$ cat config.mk
export PLATFORM = asap7
export DESIGN_NAME = uart_lite
export DESIGN_NICKNAME = d
export VERILOG_FILES = /design/src/rtl/uart_lite.sv
export SDC_FILE = /design/constraint.sdc
export NUM_CORES = 1
export LEC_CHECK = 0
export BUFFER_PORTS_ARGS = -buffer_cell BUFx2_ASAP7_75t_R
export CAP_MARGIN = 25
export CORE_MARGIN = 1
export CORE_UTILIZATION = 30
export CORNER = BC
export DETAILED_ROUTE_END_ITERATION = 16
export HOLD_SLACK_MARGIN = 10.0
export PLACE_DENSITY_LB_ADDON = 0.12
export SETUP_SLACK_MARGIN = 20.0
export SYNTH_ARGS = -nofsm -noshare
export SYNTH_HDL_FRONTEND = slang
export SYNTH_SLANG_ARGS = --single-unit
$ cat constraint.sdc
# times in ps, capacitances in fF
create_clock -name clk -period 279 [get_ports clk]
set_clock_uncertainty 20 [all_clocks]
set_input_delay 13.95 -clock clk [delete_from_list [all_inputs] [get_ports clk]]
set_output_delay 13.95 -clock clk [all_outputs]
set_load 0.5 [all_outputs]
$ cat src/rtl/uart_lite.sv
// uart_lite: 8N1 Wishbone UART peripheral with a programmable 16-bit baud divisor.
// Registers: 0 DATA, 1 STATUS, 2 CTRL, 3 DIV_L, 4 DIV_H, 5-7 read as zero.
// Optional feature macro: UART_RXFIFO_EN. When defined, RX storage is a 4-entry FIFO.
// When it is undefined, RX storage is a single holding register.
module uart_lite #(
  parameter logic [15:0] DIV_RST = 16'd433
) (
  input  logic       clk,
  input  logic       rst,
  input  logic [2:0] WB_ADRi,
  input  logic [7:0] WB_DATi,
  output logic [7:0] WB_DATo,
  input  logic       WB_WEi,
  input  logic       WB_CYCi,
  input  logic       WB_STBi,
  output logic       WB_ACKo,
  output logic       TXD,
  input  logic       RXD,
  output logic       UART_INT
);

  typedef enum logic [1:0] {TX_IDLE, TX_START, TX_DATA, TX_STOP} tx_state_t;
  typedef enum logic [1:0] {RX_IDLE, RX_START, RX_DATA, RX_STOP} rx_state_t;

  // ---------------- bus / register signals ----------------
  logic        ack_q, ack_d;
  logic [7:0]  dat_q, dat_d;
  logic [2:0]  ctrl_q, ctrl_d;
  logic [15:0] div_q, div_d;
  logic        ovr_q, ovr_d;
  logic        ferr_q, ferr_d;
  logic        int_q, int_d;
  logic        bus_fire, wr_fire, rd_fire;
  logic        tx_wr, rx_pop, status_wr;
  logic [7:0]  rdata;

  // ---------------- transmitter signals ----------------
  tx_state_t   tx_state_q, tx_state_d;
  logic [15:0] tx_cnt_q, tx_cnt_d;
  logic [15:0] tx_div_q, tx_div_d;
  logic [2:0]  tx_bit_q, tx_bit_d;
  logic [7:0]  tx_shift_q, tx_shift_d;
  logic [7:0]  hold_q, hold_d;
  logic        hold_full_q, hold_full_d;
  logic        txd_q, txd_d;
  logic        tx_load;
  logic        tx_bit_end;

  // ---------------- receiver signals ----------------
  logic        rx_s1_q, rx_s2_q, rx_prev_q;
  rx_state_t   rx_state_q, rx_state_d;
  logic [15:0] rx_cnt_q, rx_cnt_d;
  logic [15:0] rx_div_q, rx_div_d;
  logic [2:0]  rx_bit_q, rx_bit_d;
  logic [7:0]  rx_shift_q, rx_shift_d;
  logic        rx_done_q, rx_done_d;
  logic [7:0]  rx_byte_q, rx_byte_d;
  logic        rx_ferr_set;

  // ---------------- RX storage common view ----------------
  logic        rx_avail;
  logic [7:0]  rx_rdata;
  logic        rx_pop_ok;
  logic        rx_push_ok;
  logic        rx_overrun_set;

  // A request is taken on the edge that raises the ack; holding ack off for one
  // cycle afterwards gives exactly one ack per request.
  assign bus_fire  = WB_CYCi & WB_STBi & ~ack_q;
  assign wr_fire   = bus_fire & WB_WEi;
  assign rd_fire   = bus_fire & ~WB_WEi;
  assign tx_wr     = wr_fire & (WB_ADRi == 3'd0) & ~hold_full_q;
  assign rx_pop    = rd_fire & (WB_ADRi == 3'd0);
  assign status_wr = wr_fire & (WB_ADRi == 3'd1);

  // Read data mux, sampled into the registered read bus on the acking edge
  always_comb begin
    rdata = 8'h00;
    case (WB_ADRi)
      3'd0:    rdata = rx_rdata;
      3'd1:    rdata = {3'b000, ferr_q, ovr_q, (tx_state_q != TX_IDLE), ~hold_full_q, rx_avail};
      3'd2:    rdata = {5'b00000, ctrl_q};
      3'd3:    rdata = div_q[7:0];
      3'd4:    rdata = div_q[15:8];
      default: rdata = 8'h00;
    endcase
  end

  // Next-state for ack, read data, control/divisor registers, sticky flags and the interrupt
  always_comb begin
    ack_d  = bus_fire;
    dat_d  = dat_q;
    ctrl_d = ctrl_q;
    div_d  = div_q;
    ovr_d  = ovr_q;
    ferr_d = ferr_q;
    if (rd_fire) begin
      dat_d = rdata;
    end
    if (wr_fire) begin
      case (WB_ADRi)
        3'd2:    ctrl_d = WB_DATi[2:0];
        3'd3:    div_d  = {div_q[15:8], WB_DATi};
        3'd4:    div_d  = {WB_DATi, div_q[7:0]};
        default: ;
      endcase
    end
    // Clear-by-write first, then a new event in the same cycle wins so it is never lost
    if (status_wr && WB_DATi[3]) ovr_d  = 1'b0;
    if (status_wr && WB_DATi[4]) ferr_d = 1'b0;
    if (rx_overrun_set)          ovr_d  = 1'b1;
    if (rx_ferr_set)             ferr_d = 1'b1;
    int_d = (rx_avail & ctrl_q[0]) | (~hold_full_q & ctrl_q[1]) | ((ovr_q | ferr_q) & ctrl_q[2]);
  end

  // Bus-side register state
  always_ff @(posedge clk or negedge rst) begin
    if (!rst) begin
      ack_q  <= 1'b0;
      dat_q  <= 8'h00;
      ctrl_q <= 3'b000;
      div_q  <= DIV_RST;
      ovr_q  <= 1'b0;
      ferr_q <= 1'b0;
      int_q  <= 1'b0;
    end else begin
      ack_q  <= ack_d;
      dat_q  <= dat_d;
      ctrl_q <= ctrl_d;
      div_q  <= div_d;
      ovr_q  <= ovr_d;
      ferr_q <= ferr_d;
      int_q  <= int_d;
    end
  end

  assign tx_bit_end = (tx_cnt_q == tx_div_q);

  // Transmit engine next-state; TXD is a registered copy of the current state,
  // so the line lags the state by one clock uniformly and frames stay gap-free.
  always_comb begin
    tx_state_d  = tx_state_q;
    tx_cnt_d    = tx_cnt_q;
    tx_div_d    = tx_div_q;
    tx_bit_d    = tx_bit_q;
    tx_shift_d  = tx_shift_q;
    hold_d      = hold_q;
    hold_full_d = hold_full_q;
    tx_load     = 1'b0;
    case (tx_state_q)
      TX_IDLE: begin
        if (hold_full_q) tx_load = 1'b1;
      end
      TX_START: begin
        if (tx_bit_end) begin
          tx_cnt_d   = 16'd0;
          tx_bit_d   = 3'd0;
          tx_state_d = TX_DATA;
        end else begin
          tx_cnt_d = tx_cnt_q + 16'd1;
        end
      end
      TX_DATA: begin
        if (tx_bit_end) begin
          tx_cnt_d   = 16'd0;
          tx_shift_d = {1'b0, tx_shift_q[7:1]};
          if (tx_bit_q == 3'd7) tx_state_d = TX_STOP;
          else                  tx_bit_d   = tx_bit_q + 3'd1;
        end else begin
          tx_cnt_d = tx_cnt_q + 16'd1;
        end
      end
      TX_STOP: begin
        if (tx_bit_end) begin
          tx_cnt_d = 16'd0;
          if (hold_full_q) tx_load    = 1'b1;
          else             tx_state_d = TX_IDLE;
        end else begin
          tx_cnt_d = tx_cnt_q + 16'd1;
        end
      end
      default: tx_state_d = TX_IDLE;
    endcase
    // Frame start: take the byte and latch the divisor for the whole frame
    if (tx_load) begin
      tx_state_d  = TX_START;
      tx_cnt_d    = 16'd0;
      tx_shift_d  = hold_q;
      tx_div_d    = div_q;
      hold_full_d = 1'b0;
    end
    // Only accepted while the holding register is empty, so never collides with a load
    if (tx_wr) begin
      hold_d      = WB_DATi;
      hold_full_d = 1'b1;
    end
    case (tx_state_q)
      TX_START: txd_d = 1'b0;
      TX_DATA:  txd_d = tx_shift_q[0];
      default:  txd_d = 1'b1;
    endcase
  end

  // Transmit engine state; reset drives TXD high without waiting for a clock
  always_ff @(posedge clk or negedge rst) begin
    if (!rst) begin
      tx_state_q  <= TX_IDLE;
      tx_cnt_q    <= 16'd0;
      tx_div_q    <= DIV_RST;
      tx_bit_q    <= 3'd0;
      tx_shift_q  <= 8'h00;
      hold_q      <= 8'h00;
      hold_full_q <= 1'b0;
      txd_q       <= 1'b1;
    end else begin
      tx_state_q  <= tx_state_d;
      tx_cnt_q    <= tx_cnt_d;
      tx_div_q    <= tx_div_d;
      tx_bit_q    <= tx_bit_d;
      tx_shift_q  <= tx_shift_d;
      hold_q      <= hold_d;
      hold_full_q <= hold_full_d;
      txd_q       <= txd_d;
    end
  end

  // Receive engine next-state: start-bit check at half a bit, then full-bit sampling
  always_comb begin
    rx_state_d  = rx_state_q;
    rx_cnt_d    = rx_cnt_q;
    rx_div_d    = rx_div_q;
    rx_bit_d    = rx_bit_q;
    rx_shift_d  = rx_shift_q;
    rx_byte_d   = rx_byte_q;
    rx_done_d   = 1'b0;
    rx_ferr_set = 1'b0;
    case (rx_state_q)
      RX_IDLE: begin
        if (rx_prev_q && !rx_s2_q) begin
          rx_state_d = RX_START;
          rx_cnt_d   = 16'd0;
          rx_div_d   = div_q;
        end
      end
      RX_START: begin
        if (rx_cnt_q == (rx_div_q >> 1)) begin
          rx_cnt_d = 16'd0;
          rx_bit_d = 3'd0;
          // A line that is high again at mid-start was a glitch, not a frame
          if (rx_s2_q) rx_state_d = RX_IDLE;
          else         rx_state_d = RX_DATA;
        end else begin
          rx_cnt_d = rx_cnt_q + 16'd1;
        end
      end
      RX_DATA: begin
        if (rx_cnt_q == rx_div_q) begin
          rx_cnt_d   = 16'd0;
          rx_shift_d = {rx_s2_q, rx_shift_q[7:1]};
          if (rx_bit_q == 3'd7) rx_state_d = RX_STOP;
          else                  rx_bit_d   = rx_bit_q + 3'd1;
        end else begin
          rx_cnt_d = rx_cnt_q + 16'd1;
        end
      end
      RX_STOP: begin
        if (rx_cnt_q == rx_div_q) begin
          rx_cnt_d   = 16'd0;
          rx_state_d = RX_IDLE;
          if (rx_s2_q) begin
            rx_done_d = 1'b1;
            rx_byte_d = rx_shift_q;
          end else begin
            rx_ferr_set = 1'b1;
          end
        end else begin
          rx_cnt_d = rx_cnt_q + 16'd1;
        end
      end
      default: rx_state_d = RX_IDLE;
    endcase
  end

  // Receive synchronizer, edge history and engine state
  always_ff @(posedge clk or negedge rst) begin
    if (!rst) begin
      rx_s1_q    <= 1'b1;
      rx_s2_q    <= 1'b1;
      rx_prev_q  <= 1'b1;
      rx_state_q <= RX_IDLE;
      rx_cnt_q   <= 16'd0;
      rx_div_q   <= DIV_RST;
      rx_bit_q   <= 3'd0;
      rx_shift_q <= 8'h00;
      rx_done_q  <= 1'b0;
      rx_byte_q  <= 8'h00;
    end else begin
      rx_s1_q    <= RXD;
      rx_s2_q    <= rx_s1_q;
      rx_prev_q  <= rx_s2_q;
      rx_state_q <= rx_state_d;
      rx_cnt_q   <= rx_cnt_d;
      rx_div_q   <= rx_div_d;
      rx_bit_q   <= rx_bit_d;
      rx_shift_q <= rx_shift_d;
      rx_done_q  <= rx_done_d;
      rx_byte_q  <= rx_byte_d;
    end
  end

`ifdef UART_RXFIFO_EN
  logic [7:0] rx_fifo_mem [0:3];
  logic [1:0] rx_wr_ptr_q, rx_wr_ptr_d;
  logic [1:0] rx_rd_ptr_q, rx_rd_ptr_d;
  logic [2:0] rx_count_q, rx_count_d;

  assign rx_avail       = (rx_count_q != 3'd0);
  assign rx_rdata       = rx_fifo_mem[rx_rd_ptr_q];
  assign rx_pop_ok      = rx_pop & rx_avail;
  // A pop in the same cycle frees the slot the new byte needs
  assign rx_push_ok     = rx_done_q & ((rx_count_q != 3'd4) | rx_pop_ok);
  assign rx_overrun_set = rx_done_q & (rx_count_q == 3'd4) & ~rx_pop_ok;

  // FIFO pointer and occupancy next-state
  always_comb begin
    rx_wr_ptr_d = rx_wr_ptr_q;
    rx_rd_ptr_d = rx_rd_ptr_q;
    rx_count_d  = rx_count_q;
    if (rx_push_ok) rx_wr_ptr_d = rx_wr_ptr_q + 2'd1;
    if (rx_pop_ok)  rx_rd_ptr_d = rx_rd_ptr_q + 2'd1;
    if (rx_push_ok && !rx_pop_ok)      rx_count_d = rx_count_q + 3'd1;
    else if (!rx_push_ok && rx_pop_ok) rx_count_d = rx_count_q - 3'd1;
  end

  // FIFO pointer and occupancy state
  always_ff @(posedge clk or negedge rst) begin
    if (!rst) begin
      rx_wr_ptr_q <= 2'd0;
      rx_rd_ptr_q <= 2'd0;
      rx_count_q  <= 3'd0;
    end else begin
      rx_wr_ptr_q <= rx_wr_ptr_d;
      rx_rd_ptr_q <= rx_rd_ptr_d;
      rx_count_q  <= rx_count_d;
    end
  end

  // FIFO storage array, written only; contents need no reset
  always_ff @(posedge clk) begin
    if (rx_push_ok) rx_fifo_mem[rx_wr_ptr_q] <= rx_byte_q;
  end
`else
  logic [7:0] rx_buf_q, rx_buf_d;
  logic       rx_full_q, rx_full_d;

  assign rx_avail       = rx_full_q;
  assign rx_rdata       = rx_buf_q;
  assign rx_pop_ok      = rx_pop & rx_full_q;
  assign rx_push_ok     = rx_done_q & (~rx_full_q | rx_pop_ok);
  assign rx_overrun_set = rx_done_q & rx_full_q & ~rx_pop_ok;

  // Single holding register next-state; a simultaneous pop and push keeps it full
  always_comb begin
    rx_buf_d  = rx_buf_q;
    rx_full_d = rx_full_q;
    if (rx_pop_ok) rx_full_d = 1'b0;
    if (rx_push_ok) begin
      rx_buf_d  = rx_byte_q;
      rx_full_d = 1'b1;
    end
  end

  // Single holding register state
  always_ff @(posedge clk or negedge rst) begin
    if (!rst) begin
      rx_buf_q  <= 8'h00;
      rx_full_q <= 1'b0;
    end else begin
      rx_buf_q  <= rx_buf_d;
      rx_full_q <= rx_full_d;
    end
  end
`endif

  assign WB_ACKo  = ack_q;
  assign WB_DATo  = dat_q;
  assign TXD      = txd_q;
  assign UART_INT = int_q;

endmodule

==> reports/metrics.csv, run 1 <==
stage;metric;value;unit
outcome;status;complete, no violations;
timing;RSZ-0062 raised after global routing;true;
global_route;pin count of the biggest net entering global routing;42;
final_layout;Ant. Diodes;0;
timing;Final min period;255;ps
final_layout;Final Non-Filler Cells;1240;
worst_setup_path;CP Buf/Inv Count;0;
placement;RD Place Congestion;0.536;
die;core area;390;um^2
drt;WL final;2620;um
worst_setup_path;CP max stage cell;DFFASRHQNx1;
power;Peak VDD IR;5.48;mV
worst_setup_path;worst-path maximum fanout;4;
global_route;first-pass GRT wire length;4070;um
clock_tree;CTS root buffer;BUFx4;
placement;Port Buffers;27;
synthesis;Synth Register Bits;152;
drt;total vias in the final route;8010;
drt;Final ANT Viol Nets;0;
drt;Via density;6.46;
clock_tree;Num CTS Buffers;17;
die;DIE WIDTH;21.8;um
worst_hold_path;Hold Crit Class;register to register;
placement;number of placed cells counting well taps;1079;
worst_setup_path;Worst EP required;307;ps
die;Die Ht;21.8;um
placement;DP HPWL;1770;um
global_route;Tot GR Track Use;6.81;%
power;leakage;76.8;nW
final_layout;final net count;1099;
synthesis;cell area after synthesis;118;um^2
die;row cnt;73;
clock_tree;H-tree depth;4;
worst_setup_path;CP endpoint kind;register;
timing;crit share post-route;91.4;%
timing;final number of setup-violating endpoints;0;
final_layout;layout cell share with drive strength beyond 1;37.1;%
clock_tree;CTS max path bufs;2;
synthesis;syn_area_per_cell;0.156;um^2
timing;Worst Tran Pin Value;156;ps
synthesis;Syn Inst Count;757;
flow_run;max-capacitance violation count;0;
clock_tree;Worst-path clk slew;13;ps
timing;Pins Over Slew Limit;0;
clock_tree;CTS Sinks;152;
worst_setup_path;Worst path top cell family by delay;simple AND/OR/NAND/NOR gates;
timing;Hold Vio Cnt, Final;0;
timing;slew margin rel.;51.1;%
drt;initial drt markers;187;
synthesis;Yosys warnings;1;
global_route;total gr overflow;0;
worst_setup_path;cell breakdown of the critical path;OR3x1 > OR5x1 > OR5x1 > OR5x1 > XNOR2x1 > NOR2x1;
worst_setup_path;Setup crit start kind;register;
die;Initial Util;30.2;%
synthesis;cell accounting for the most synthesized area;DFFASRHQNx1;
die;I/O pin count;28;
drt;DRC Markers;0;
power;PwrDens;21200;nW/um^2
worst_setup_path;Crit Path Class;register to register;
synthesis;Yosys top cell area share;48.9;%
timing;FMAX;3920;MHz
die;die footprint;476;um^2
worst_setup_path;Critical Path Max Stage Delay;50;ps
worst_setup_path;Top cell by count, worst path;OR5x1;
worst_setup_path;Worst Path Arrival;283;ps
synthesis;Distinct cells, synth;37;
timing;setup ws final;23.9;ps
drt;wire per inst;2.11;um
clock_tree;CTS tree;done;
timing;hold slack;11.7;ps
drt;Pre-Repair DR Iteration Count;4;
timing;Post-Route Setup TNS;0;ps
synthesis;register area share after synthesis;48.9;%
synthesis;ranking of synthesized cells by area;DFFASRHQNx1 49%, XNOR2x2 7.8%, AOI21x1 4.0%, AND3x1 3.7%, AND2x2 3.6%;
global_route;vias in the first global route;7410;
final_layout;fillers;1938;
placement;pre-CTS setup slack;14.7;ps
clock_tree;clock insertion delay at the later pin of the skew report;64;ps
final_layout;P&R area growth vs syn;24.2;%
[synth_stat cells (all sizes together)]
cell type / n
OA21: 32
OA22: 2
OR5: 6
XOR2: 6
NAND2: 51
AOI21: 40
OAI21: 22
XNOR2: 58
AND5: 8
NOR3: 1
DFFASRHQN: 152
OR4: 7
OR2: 11
AOI22: 1
BUF: 37
OR3: 29
TIEHI: 1
AND4: 13
MAJ: 1
AO221: 10
AO21: 46
AND3: 51
OA222: 1
INV: 59
NOR2: 42
AO31: 2
AND2: 49
OA211: 12
AO32: 6
OA31: 1
[layout make-up]
cell class | instances | area, um^2 | area share, %
multi-input combinational | 508 | 54.9 | 37.5
tie | 152 | 6.65 | 4.55
timing repair buffer | 192 | 15.0 | 10.3
sequential | 152 | 57.6 | 39.4
clock buffer | 26 | 4.81 | 3.29
clock inverter | 5 | 0.394 | 0.269
inverter | 59 | 2.58 | 1.76
tap | 146 | 4.26 | 2.91
[cell families (layout without fill, tap and decap cells)]
group / Yosys count / in the layout / synth area share, %
and+or+nand+nor: 268 / 268 / 21.1
AOI/OAI and AO/OA: 175 / 175 / 16.5
DFF: 152 / 152 / 48.9
buffers and inverters: 96 / 282 / 4.62
xor gates and xnor gates: 64 / 64 / 8.73
adders and majority gates: 1 / 1 / 0.111
other: 1 / 152 / 0.0371
[layout by cell type (no fill, tap or decap), types with 2 or more instances in the layout]
| cell type | Yosys | routed |
|---|---|---|
| OR4x1 | 7 | 7 |
| OAI21x1 | 22 | 22 |
| NAND2x1 | 49 | 48 |
| OR3x1 | 29 | 29 |
| XOR2x2 | 6 | 6 |
| INVx4 | 0 | 2 |
| AND5x2 | 3 | 4 |
| DFFASRHQNx1 | 152 | 152 |
| OA22x2 | 2 | 2 |
| AO31x2 | 2 | 2 |
| AO32x1 | 6 | 6 |
| INVx3 | 0 | 3 |
| TIEHIx1 | 1 | 152 |
| XNOR2x2 | 57 | 57 |
| AND5x1 | 5 | 4 |
| AO221x1 | 10 | 10 |
| AO21x1 | 45 | 45 |
| BUFx3 | 5 | 53 |
| AND3x1 | 50 | 50 |
| OR5x1 | 6 | 6 |
| BUFx8 | 0 | 3 |
| OA211x2 | 12 | 12 |
| BUFx12 | 0 | 3 |
| OA21x2 | 32 | 32 |
| NAND2x2 | 2 | 3 |
| BUFx2 | 30 | 138 |
| OR2x2 | 11 | 11 |
| NOR2x1 | 42 | 42 |
| INVx1 | 59 | 59 |
| AND4x1 | 13 | 13 |
| BUFx6f | 0 | 3 |
| AOI21x1 | 40 | 40 |
| AND2x2 | 49 | 49 |
| BUFx10 | 0 | 16 |
[metrics by stage]
stage               power, W  util, %  cell area [um^2]
finish               0.00310     37.5               146
global route         0.00322     37.5               146
global placement     0.00224     33.6               131
floorplan            0.00205        -               124
CTS                  0.00311     37.1               145
detailed placement   0.00224     33.6               131
[per-layer routing]
layer / routed length, um / GRT usage (%)
M5: 43 / 1.49
M4: 113 / 1.78
M3: 1290 / 13.3
M2: 1180 / 16.7
M7: 0 / 0
M6: 0 / 0
[worst register-to-register path: cells and delay by family (launching register included)]
family           cells  stage delay (ps)
XOR/XNOR             1               18
flip-flops           1               50
AND/OR/NAND/NOR      5              150
[what timing repair did]
action	4_1_cts	5_1_grt
setup buffers	4	17
gates cloned	0	0
hold buffers	109	0
endpoints found under the hold margin	178	0
setup endpoints to repair	22	36
gates resized for setup	1	2
pin swaps	2	4
[worst paths after layout]
check | start | end | slack [ps] | depth (start not counted)
max | tx_cnt_q[1]$_DFFE_PN0P_ | tx_cnt_q[15]$_DFFE_PN0P_ | 24 | 6
min reg2reg | rx_s1_q$_DFF_PN1_ | rx_s2_q$_DFF_PN1_ | 12 | 1
max in group asynchronous | rst | rx_div_q[15]$_DFFE_PN0P_ | 85 | 10
min in group asynchronous | rst | rx_buf_q[3]$_DFFE_PN0P_ | 21 | 8
max reg2reg | tx_cnt_q[1]$_DFFE_PN0P_ | tx_cnt_q[15]$_DFFE_PN0P_ | 24 | 6
min | rx_s1_q$_DFF_PN1_ | rx_s2_q$_DFF_PN1_ | 12 | 1
[registers in the layout (all words and copies together) (netlist names), 3 cells and up]
register / cells
rx_div_q: 16
hold_q: 8
rx_bit_q: 3
rx_buf_q: 8
div_q: 16
tx_bit_q: 3
tx_div_q: 16
rx_shift_q: 8
tx_cnt_q: 16
WB_DATo: 8
ctrl_q: 3
rx_cnt_q: 16
tx_shift_q: 8
rx_byte_q: 8
[power by group]
part | total [W] | switching, W | internal [W]
Combinational | 0.00115 | 0.000489 | 0.000656
Clock | 0.000812 | 0.000331 | 0.000481
Sequential | 0.00115 | 0.000208 | 0.000937
(Power assumes the default switching activity.)
==> inputs of run 2 (changes only) <==
--- a/config.mk
+++ b/config.mk
@@ -5,6 +5,7 @@
 export SDC_FILE = /design/constraint.sdc
 export NUM_CORES = 1
 export LEC_CHECK = 0
+export ABC_AREA = 1
 export BUFFER_PORTS_ARGS = -buffer_cell BUFx2_ASAP7_75t_R
 export CAP_MARGIN = 25
 export CORE_MARGIN = 1
@@ -12,7 +13,7 @@
 export CORNER = BC
 export DETAILED_ROUTE_END_ITERATION = 16
 export HOLD_SLACK_MARGIN = 10.0
-export PLACE_DENSITY_LB_ADDON = 0.12
+export PLACE_DENSITY = 0.59
 export SETUP_SLACK_MARGIN = 20.0
 export SYNTH_ARGS = -nofsm -noshare
 export SYNTH_HDL_FRONTEND = slang
==> run 2 against run 1 <==
  * Sequential share of layout area shrank 2.2 points
  * Combinational power grew 37%
  * Fmax grew 1.2%
  * Die area grew 6.8%
  * Register-to-register slack gained 3 ps
  * Largest cell class is now multi-input gates
  * Highest routed layer unchanged
==> reports/metrics.csv, run 2 <==
stage;metric;value;unit;change
clock_tree;H-tree depth;4;;unchanged
drt;top layer in use;M5;;
synthesis;most instantiated library cell after synthesis;DFFASRHQNx1;;
final_layout;commonest cells after routing, fill and taps aside;152 x DFFASRHQNx1, 152 x TIEHIx1, 134 x BUFx2, 118 x INVx1, 115 x NOR2x1;;
drt;routed wl M4;144;um;+27%
worst_setup_path;cell breakdown of the critical path;INVx2 > NAND2x1 > INVx2 > NOR2x1 > AND2x2 > BUFx3 > AOI21x1 > NOR2x1 > OAI21x1;;
placement;DP HPWL;1730;um;-2.1%
timing;Pins Over Slew Limit;0;;unchanged
placement;RD Place Congestion;0.554;;+3.3%
timing;final number of setup-violating endpoints;0;;unchanged
worst_setup_path;Setup crit start kind;register;;
clock_tree;CTS tree;done;;
global_route;pin count of the biggest net entering global routing;77;;+83%
drt;WL final;2450;um;-6.6%
power;clock share of power;22.7;%;-3.5 points
global_route;first-pass GRT wire length;3930;um;-3.3%
drt;DRC Markers;0;;unchanged
placement;Port Buffers;27;;unchanged
synthesis;ranking of synthesized cells by area;DFFASRHQNx1 45%, NOR2x1 8.0%, NAND2x1 6.8%, AO21x1 5.6%, XOR2x2 4.9%;;
power;Peak VDD IR;6.83;mV;+25%
die;DIE WIDTH;22.5;um;+3.4%
worst_setup_path;Worst Path Arrival;282;ps;about the same
timing;Worst Tran Pin Value;188;ps;+31.4 ps
final_layout;final net count;1221;;+11%
timing;slew margin rel.;41.3;%;-9.8 points
worst_setup_path;CP max stage cell;DFFASRHQNx1;;
drt;initial drt markers;231;;+24%
drt;Pre-Repair DR Iteration Count;4;;unchanged
drt;Via density;6.12;;-5.3%
clock_tree;CTS Sinks;152;;unchanged
synthesis;commonest cells in the netlist;152 x DFFASRHQNx1, 118 x INVx1, 116 x NOR2x1, 98 x NAND2x1, 81 x AO21x1;;
drt;Routed M2 length;977;um;-17%
global_route;total gr overflow;0;;unchanged
global_route;vias in the first global route;7846;;+5.9%
timing;Hold Vio Cnt, Final;0;;unchanged
timing;RSZ-0062 raised after global routing;false;;
die;core area;416;um^2;+6.7%
drt;WL M3;1290;um;+0.39%
synthesis;fraction of registers with async set/reset;100;%;unchanged
timing;Final min period;252;ps;-3.02 ps
outcome;status;complete, no violations;;
worst_setup_path;Crit Path Class;register to register;;
synthesis;Yosys warnings;1;;unchanged
power;Reg power frac;32.4;%;-4.5 points
die;Initial Util;30.5;%;+0.24 points
clock_tree;Worst-path clk slew;13;ps;about the same
power;P_int;0.00214;W;+3.3%
power;Sw Pwr;0.00135;W;+32%
timing;hold slack;11.7;ps;-0.00700 ps
worst_setup_path;worst-path maximum fanout;9;;+5
worst_setup_path;Critical Path Max Stage Delay;48;ps;-2 ps
final_layout;P&R area growth vs syn;22.4;%;
clock_tree;clock insertion delay at the later pin of the skew report;64;ps;about the same
power;leakage;79.9;nW;+4.1%
synthesis;ys flop type;DFFASRHQNx1;;
die;I/O pin count;28;;unchanged
timing;crit share post-route;90.4;%;-1.1 points
clock_tree;Num CTS Buffers;17;;unchanged
power;sw frac;38.7;%;+5.6 points
synthesis;Distinct cells, synth;39;;+5.4%
synthesis;Syn Inst Count;879;;+16%
power;Pwr Total;0.00350;W;+13%
final_layout;layout cell share with drive strength beyond 1;30.0;%;-7.1 points
clock_tree;CTS root buffer;BUFx4;;
clock_tree;CTS max path bufs;2;;unchanged
timing;Post-Route Setup TNS;0;ps;unchanged
drt;wire per inst;1.79;um;-15%
power;PwrDens;22600;nW/um^2;+6.4%
flow_run;max-capacitance violation count;0;;unchanged
synthesis;register area share after synthesis;45.5;%;-3.4 points
placement;dpl cell area;140;um^2;+6.6%
final_layout;Ant. Diodes;0;;unchanged
synthesis;cell accounting for the most synthesized area;DFFASRHQNx1;;
synthesis;Yosys top cell area share;45.5;%;-3.4 points
timing;FMAX;3970;MHz;+1.2%
die;row cnt;75;;+2.7%
die;Die Ht;22.5;um;+3.4%
drt;Final ANT Viol Nets;0;;unchanged
worst_setup_path;Worst EP required;309;ps;+2 ps
power;logic gate share of total power;44.9;%;+8.0 points
global_route;Tot GR Track Use;6.02;%;-0.79 points
synthesis;cell area after synthesis;127;um^2;+7.5%
synthesis;syn_area_per_cell;0.144;um^2;-7.4%
synthesis;Synth Register Bits;152;;unchanged
die;die footprint;508;um^2;+6.8%
final_layout;Post-Layout Inst Area;155;um^2;+6.0%
drt;total vias in the final route;8365;;+4.4%
worst_hold_path;Hold Crit Class;register to register;;
worst_setup_path;CP endpoint kind;register;;
==> run 2: worst paths after layout <==
path,startpoint,to,slack (ps),cells after the start
worst max register to register,tx_state_q[1]$_DFFE_PN0P_,tx_shift_q[7]$_DFFE_PN0P_,27,9
worst max-delay path,tx_state_q[1]$_DFFE_PN0P_,tx_shift_q[7]$_DFFE_PN0P_,27,9
worst min-delay path,rx_s1_q$_DFF_PN1_,rx_s2_q$_DFF_PN1_,12,1
min in group asynchronous,rst,tx_cnt_q[11]$_DFFE_PN0P_,18,9
worst min register to register,rx_s1_q$_DFF_PN1_,rx_s2_q$_DFF_PN1_,12,1
max in group asynchronous,rst,rx_prev_q$_DFF_PN1_,100,10
==> run 2: stage by stage <==
| stage | instances | setup WS (ps) | util, % |
|---|---|---|---|
| floorplan | 1030 | 26.4 | - |
| global route | 1367 | 20.3 | 37.3 |
| finish | 1367 | 26.9 | 37.3 |
| CTS | 1349 | 20.1 | 36.9 |
| detailed placement | 1206 | 22.1 | 33.6 |
| global placement | 1206 | 24.5 | 33.6 |
==> run 2: kinds of logic after synthesis <==
family,Yosys count,share of synthesized area (%)
other,1,0.0345
DFF,152,45.5
xor gates and xnor gates,73,9.31
buffers and inverters,152,6.40
AOI/OAI and AO/OA,203,17.0
and+or+nand+nor,298,21.7
==> run 2: cell type report <==
type / instances / area [um^2]
multi-input cells: 574 / 61.0
well taps: 150 / 4.37
tie cells: 152 / 6.65
repair buffers: 184 / 14.4
fillers: 1912 / 261
clock inverters: 11 / 1.24
inverters: 123 / 5.47
flip-flops and latches: 152 / 57.6
clock buffers: 21 / 4.18
==> run 2: layer usage <==
| layer | track usage (%) | vias to the layer above |
|---|---|---|
| M7 | 0 | - |
| M6 | 0 | 0 |
| M5 | 1.28 | 0 |
| M4 | 1.44 | 36 |
| M3 | 12.8 | 294 |
| M2 | 13.7 | 4748 |
| M1 | - | 3287 |
==> run 2: power by group through the flow <==
stage          Sequential, W  Clock [W]  Combinational, W
3_3_place_gp         0.00116          0           0.00146
5_1_grt              0.00115   0.000832           0.00164
6_report             0.00113   0.000796           0.00157
4_1_cts              0.00114   0.000809           0.00153
3_5_place_dp         0.00116          0           0.00147
2_1_floorplan        0.00112          0           0.00131
==> run 2: worst max-delay path, delay by kind of cell, from the launching register on <==
family,cells,cell delay [ps]
AOI/OAI and AO/OA,2,48
DFF,1,48
buffers and inverters,3,55
and+or+nand+nor,4,65
==> run 2: timing repair <==
| action | in CTS | in global routing |
|---|---|---|
| hold buffers | 108 | 0 |
| endpoints found under the setup margin | 9 | 48 |
| hold endpoints to repair | 193 | 0 |
| setup buffers | 3 | 18 |
| gates resized for setup | 0 | 5 |
| pin swaps | 0 | 1 |
